File: src/rtl/clk_divide_prog.sv
// clk_divide_prog: runtime-programmable integer clock divider (N = 2..2^W-1).
// The ratio is loaded through a shadow register and takes effect only at a
// period boundary, so the output never shows a runt pulse. Also provides a
// per-period tick, a run/pause enable and load ack/error pulses.
// Optional build macro: CLK_DIV_ODD50_EN adds a falling-edge flop that
// stretches the high phase by half a cycle, giving a 50% duty cycle for odd N.
module clk_divide_prog #(
    parameter int unsigned W        = 8,
    parameter int unsigned DIV_INIT = 8
) (
    input  logic         clk,
    input  logic         rst,
    input  logic         en,
    input  logic [W-1:0] div_val,
    input  logic         div_load,
    output logic         div_ack,
    output logic         div_err,
    output logic         clk_out,
    output logic         tick
);

    localparam logic [W-1:0] INIT_VAL = W'(DIV_INIT);
    localparam logic [W-1:0] ONE      = W'(1);
    localparam logic [W-1:0] TWO      = W'(2);

    // Reject ratios that cannot be represented or cannot toggle
    if ((DIV_INIT < 2) || (DIV_INIT > (2 ** W) - 1)) begin : g_bad_div_init
        $error("clk_divide_prog: DIV_INIT must be in 2..2^W-1");
    end

    logic [W-1:0] r_cnt;
    logic [W-1:0] r_cur;
    logic [W-1:0] r_shadow;
    logic         r_pending;
    logic         r_out;
    logic         r_tick;
    logic         r_ack;
    logic         r_err;

    logic         w_last;
    logic         w_half_last;
    logic         w_bound;
    logic         w_load_ok;
    logic         w_load_bad;

    // Period decode: last count of the period and last count of the high phase
    assign w_last      = (r_cnt == (r_cur - ONE));
    assign w_half_last = (r_cnt == ((r_cur >> 1) - ONE));
    assign w_bound     = en & w_last;
    assign w_load_ok   = div_load & (div_val >= TWO);
    assign w_load_bad  = div_load & (div_val <  TWO);

    // Position counter and registered divided clock; both hold while paused
    always_ff @(posedge clk) begin
        if (rst) begin
            r_cnt <= '0;
            r_out <= 1'b0;
        end else if (en) begin
            if (w_last) begin
                r_cnt <= '0;
                r_out <= 1'b1;
            end else begin
                r_cnt <= r_cnt + ONE;
            end
            if (w_half_last) begin
                r_out <= 1'b0;
            end
        end
    end

    // Ratio shadowing: a valid load always lands in the shadow (last write
    // wins); a boundary with a pending ratio promotes it to the active ratio.
    // A load in the boundary cycle itself stays pending for the next boundary.
    always_ff @(posedge clk) begin
        if (rst) begin
            r_cur     <= INIT_VAL;
            r_shadow  <= INIT_VAL;
            r_pending <= 1'b0;
        end else begin
            if (w_bound && r_pending) begin
                r_cur     <= r_shadow;
                r_pending <= 1'b0;
            end
            if (w_load_ok) begin
                r_shadow  <= div_val;
                r_pending <= 1'b1;
            end
        end
    end

    // One-cycle status pulses
    always_ff @(posedge clk) begin
        if (rst) begin
            r_tick <= 1'b0;
            r_ack  <= 1'b0;
            r_err  <= 1'b0;
        end else begin
            r_tick <= w_bound;
            r_ack  <= w_bound & r_pending;
            r_err  <= w_load_bad;
        end
    end

    assign tick    = r_tick;
    assign div_ack = r_ack;
    assign div_err = r_err;

`ifdef CLK_DIV_ODD50_EN
    logic r_out_n;

    // Half-cycle delayed copy of the divided clock
    always_ff @(negedge clk) begin
        if (rst) begin
            r_out_n <= 1'b0;
        end else begin
            r_out_n <= r_out;
        end
    end

    assign clk_out = r_cur[0] ? (r_out | r_out_n) : r_out;
`else
    assign clk_out = r_out;
`endif

endmodule

File: config.mk
export PLATFORM = ihp-sg13g2
export DESIGN_NAME = clk_divide_prog
export DESIGN_NICKNAME = d
export VERILOG_FILES = /design/src/rtl/clk_divide_prog.sv
export SDC_FILE = /design/constraint.sdc
export NUM_CORES = 1
export LEC_CHECK = 0
export ABC_AREA = 1
export BUFFER_PORTS_ARGS = -buffer_cell sg13g2_buf_4
export CAP_MARGIN = 0
export CORE_UTILIZATION = 56
export DETAILED_ROUTE_END_ITERATION = 6
export PLACE_DENSITY_LB_ADDON = 0.1
export SLEW_MARGIN = 20
export SYNTH_ARGS = -nofsm -noshare
export SYNTH_HDL_FRONTEND = slang
export SYNTH_SLANG_ARGS = --single-unit
File: constraint.sdc
create_clock -name clk -period 3.95 [get_ports clk]
set_input_delay 0.395 -clock clk [delete_from_list [all_inputs] [get_ports clk]]
set_output_delay 0.395 -clock clk [all_outputs]
set_load 0.005 [all_outputs]
[Word level (Yosys, flattened, before mapping)]
Cells that the tools add are included.
Cells by class
  $add $sub $neg: 3
  order comparisons: 2
  equality and inequality tests: 2
  mux-type cells: 5
  bitwise logic cells: 4
  reduce and logical (&&, ||, !) cells: 4
Operators by type and width (count)
  $eq A8 B8 Y1: 2
  $add A8 B1 Y8 const B: 1
  $ge A8 B2 Y1 const B: 1
  $lt A8 B2 Y1 const B: 1
  $mux W8: 1
  $sub A7 B1 Y8 const B: 1
  $sub A8 B1 Y8 const B: 1
  $and A1 B1 Y1: 4
  $mux W1: 4
  $reduce_bool A2 Y1: 2
  $reduce_and A2 Y1: 1
  $logic_and A1 B1 Y1: 1
Word-level totals
  flip-flop bits (word level): 29
  input bits: 12
  output and inout bits: 4
  word-level logic and storage cells: 28

[Longest topological paths before layout]
  depth after elaboration: 6
  depth in mapped cells: 14
  depth with buffers taken out: 13

[Worst setup path after synthesis]
No wires, ideal clock.
  path kind: register to register
  start: reg r_cur[1]
  end: reg r_cur[0]
  setup time: 0.119 ns
  arrival: 1.230 ns
  required time: 3.831 ns
  setup slack: 2.601 ns
  cell stages (with the launch flop): 12
  path buffers: 1
  period minus slack after synthesis: 1.349 ns
  cell sequence: dfrbpq_1 > nor2_2 > nand3_1 > nor2_2 > nand2_2 > nand2_1 > xnor2_1 > nor2_2 > nand3_1 > buf_4 > nand2_2 > nor2b_2
Between the ends
  word-level cells in the longest chain between the ends: 4
Ends and longest elaborated chain
  from (decl): line 32  | logic [W-1:0] r_cur;
  from (signal assigned): line 81  | r_cur <= r_shadow;
  $sub A8 B1 Y8: line 47  | assign w_last = (r_cnt == (r_cur - ONE));
  $eq A8 B8 Y1: line 47
  $and A1 B1 Y1: line 49  | assign w_bound = en & w_last;
  $logic_and A1 B1 Y1: line 80  | if (w_bound && r_pending) begin
No other way between the ends.
A chain may end at the register's enable or synchronous reset.

[Final worst setup path]
Same ends and word-level chain as after synthesis.

==> flow_summary_export.csv <==
group,metric,value,unit
setup_path,cp_data_required_time,4050,ps
cts,hold_buffers,0,
setup_path,critPathMaxStageDelay,380,ps
route,top_layer,"Metal4",
die,tap_cells,0,
placement,gp_congestion,0.5131,
logic_synthesis,ys.flop_type,"dfrbpq_1",
setup_path,cp.arrival,1780,ps
logic_synthesis,synth_mux_area_frac,0,
logic_synthesis,synth_area_leaders,"dfrbpq_1 (45%), xnor2_1 (7.3%), nand2_1 (7.0%)",
global_routing,grt.total_usage,0.06015,
die,dieWidth,110.5,um
route,dr.pass1.iters,4,
sta,slew_violations,0,
sta,skew,5.754,ps
route,wl_metal2,2771,um
route,routed_wl,4684,um
cts,cts_setup_buffers,0,
logic_synthesis,syn_area_per_cell,14.64,um2
flow_run,cap_violations,0,
die,initial_utilization,0.5935,
cts,clkTransAtPathRegs,40,ps
global_routing,grt_overflow,0,
setup_path,path_common_cell,"nor2_2",
route,drc,0,
route,viasPerCell,5.124,
sta,finalCritPeriodShare,0.4273,
power,p_leak,120.8,nW
setup_path,start_kind,"flip-flop",
route,first_iter_violations,54,
die,boundaryPins,16,
cts,clkSinkCount,29,
route,antenna_left,0,
finish,drive_gt1_frac,0.2117,
logic_synthesis,yosysTopAreaCell,"dfrbpq_1",
finish,final_core_util,0.6950,
sta,drv_fanout,0,
worst_hold_path,hold_class,"flip-flop to flip-flop",
route,metal3WireLength,1838,um
cts,cts_buffer_depth,2,
die,rows,19,
logic_synthesis,synth.top_cell.area_share,0.4451,
cts,cts_made_buffers,9,
setup_path,crit_path_top_delay_cell,"nand3_1",
sta,final.min_clock_period,1688,ps
global_routing,grt_pass1_vias,1390,
logic_synthesis,syn_inst,218,
logic_synthesis,synthDistinctLibCells,26,
global_routing,grt_max_degree,9,
setup_path,end_kind,"flip-flop",
sta,finalSetupViolCount,0,
route,wl_metal4,74,um
logic_synthesis,synth_xor_area_frac,0.09096,
sta,relSlewSlack,0.8223,
logic_synthesis,synthSimpleGateAreaFrac,0.3172,
power,ir_worst_vdd,2.062,mV
logic_synthesis,synth_top_cells_by_count,"nand2_1 (31), dfrbpq_1 (29), inv_1 (28)",
outcome,status,"completed",
route,vias,1404,
power,p_per_area,158.8,nW/um2
finish,seq_area,1421,um2
logic_synthesis,synth.most_common_cell,"nand2_1",
cts,htree_levels,3,
die,core-area,5378,um2
sta,worstMarginPinSlew,445.6,ps
finish,finalNetCount,285,
global_routing,antenna_found_initial,0,
route,drt-wirelength-per-cell,17.09,um
cts,cts-resized-gates,0,
die,die_h,110.5,um
sta,max_freq,592.5,MHz
die,dieArea,12210,um2
sta,grt_setup_unrepaired,"false",
placement,io_buffers,15,
sta,tns,0,ps
logic_synthesis,ys_seq_elements,29,
sta,finalHoldViolCount,0,
setup_path,crit_fanout,8,
finish,num-fill-cells,270,
cts,root_buffer,"buf_4",
global_routing,grt_pass1_wl,8013,um
setup_path,path_cells,"nor2_2 -> nand3_1 -> nor2_2 -> nand2_2 -> nand2_1 -> xnor2_1 -> nor2_2 -> nand3_1 -> nand2_2 -> nor2b_2",
placement,hpwl,3705,um
logic_synthesis,synth_seq_area_share,0.4451,
cts,clock_latency,210,ps
finish,multi_input_area,1520,um2
logic_synthesis,netlist_area,3192,um2
setup_path,crit_type,"flip-flop to flip-flop",
finish,num_antenna_cells,0,
setup_path,worstPathBufferInverterCount,0,
finish,synthToLayoutAreaGrowth,17.11,%
cts,tritoncts,"done",
logic_synthesis,synth-compound-area-share,0.06822,
logic_synthesis,synth_comb_area_leader,"simple AND/OR/NAND/NOR gates",
logic_synthesis,yosys_warnings,1,
setup_path,path_delay_family,"simple AND/OR/NAND/NOR gates",
metal layers:
metal,global-route usage,vias to the layer above
Metal1,-,806
Metal2,0.1611,576
Metal3,0.08898,22
Metal5,0,-
Metal4,0,0
placed cells by master, fill, tap and decap left out:
master    Yosys  final
xnor2_1      16     16
buf_4         1     24
and3_1        2      2
tiehi         1     29
nor2_1       11     11
inv_2         1      1
xor2_1        4      4
nor2b_2       7      7
o21ai_1      11     11
a21oi_1      13     13
buf_1         1      7
dfrbpq_1     29     29
nand4_1      11     11
nand2_2      14     14
nor2b_1       1      1
nor3_1        5      5
nor4_1        6      6
and2_1        2      2
inv_4         1      1
nand3_1       6      6
nor2_2       11     11
inv_1        28     31
nand2_1      31     31
nand2b_1      1      1
worst paths after layout:
path                                     to  slack, ps        start  cells after the start
worst max register to register     r_cur[0]       2260     r_cur[1]                     10
worst max-delay path               r_cur[0]       2260     r_cur[1]                     10
worst min-delay path            r_shadow[1]        290  r_shadow[1]                      2
worst min register to register  r_shadow[1]        290  r_shadow[1]                      2
worst register-to-register path, stage by stage (launching register included):
cell and delay, ps:
dfrbpq_1 240, nor2_2 150, nand3_1 190, nor2_2 130
nand2_2 80, nand2_1 50, xnor2_1 70, nor2_2 90
nand3_1 380, nand2_2 70, nor2b_2 120
cell families (layout without fill, tap and decap cells):
logic type,Yosys count,count (layout)
flip-flops,29,29
other,1,29
AND/OR/NAND/NOR,108,108
AO/OA/AOI/OAI,24,24
buffers and inverters,36,64
XOR/XNOR,20,20
where the power goes:
part           internal [mW]  switching, mW
Combinational         0.0122         0.0183
Clock                 0.0853         0.0696
Sequential             0.404        0.00373
area by class of cell:
type | instances | share of cell area
flip-flops and latches | 29 | 0.3801
inverters | 30 | 0.04563
repair buffers | 22 | 0.07184
clock inverters | 3 | 0.004369
multi-input cells | 152 | 0.4068
tie cells | 29 | 0.05631
clock buffers | 9 | 0.03495
metrics by stage:
stage,setup WS [ps],hold slack [ps],area [um2],std cells,power [mW]
2_1_floorplan,2601,269.3,3395,246,0.4301
3_3_place_gp,2288,281.4,3591,262,0.4416
3_5_place_dp,2260,284.7,3591,262,0.4419
4_1_cts,2243,295.1,3738,274,0.5982
5_1_grt,2041,305.5,3738,274,0.6197
6_report,2262,291.5,3738,274,0.5934
sequential cells by signal, indices dropped and copies added (netlist names):
signal,count
clk_out,1
div_ack,1
div_err,1
r_cnt,8
r_cur,8
r_pending,1
r_shadow,8
tick,1
(Power assumes the default switching activity.)
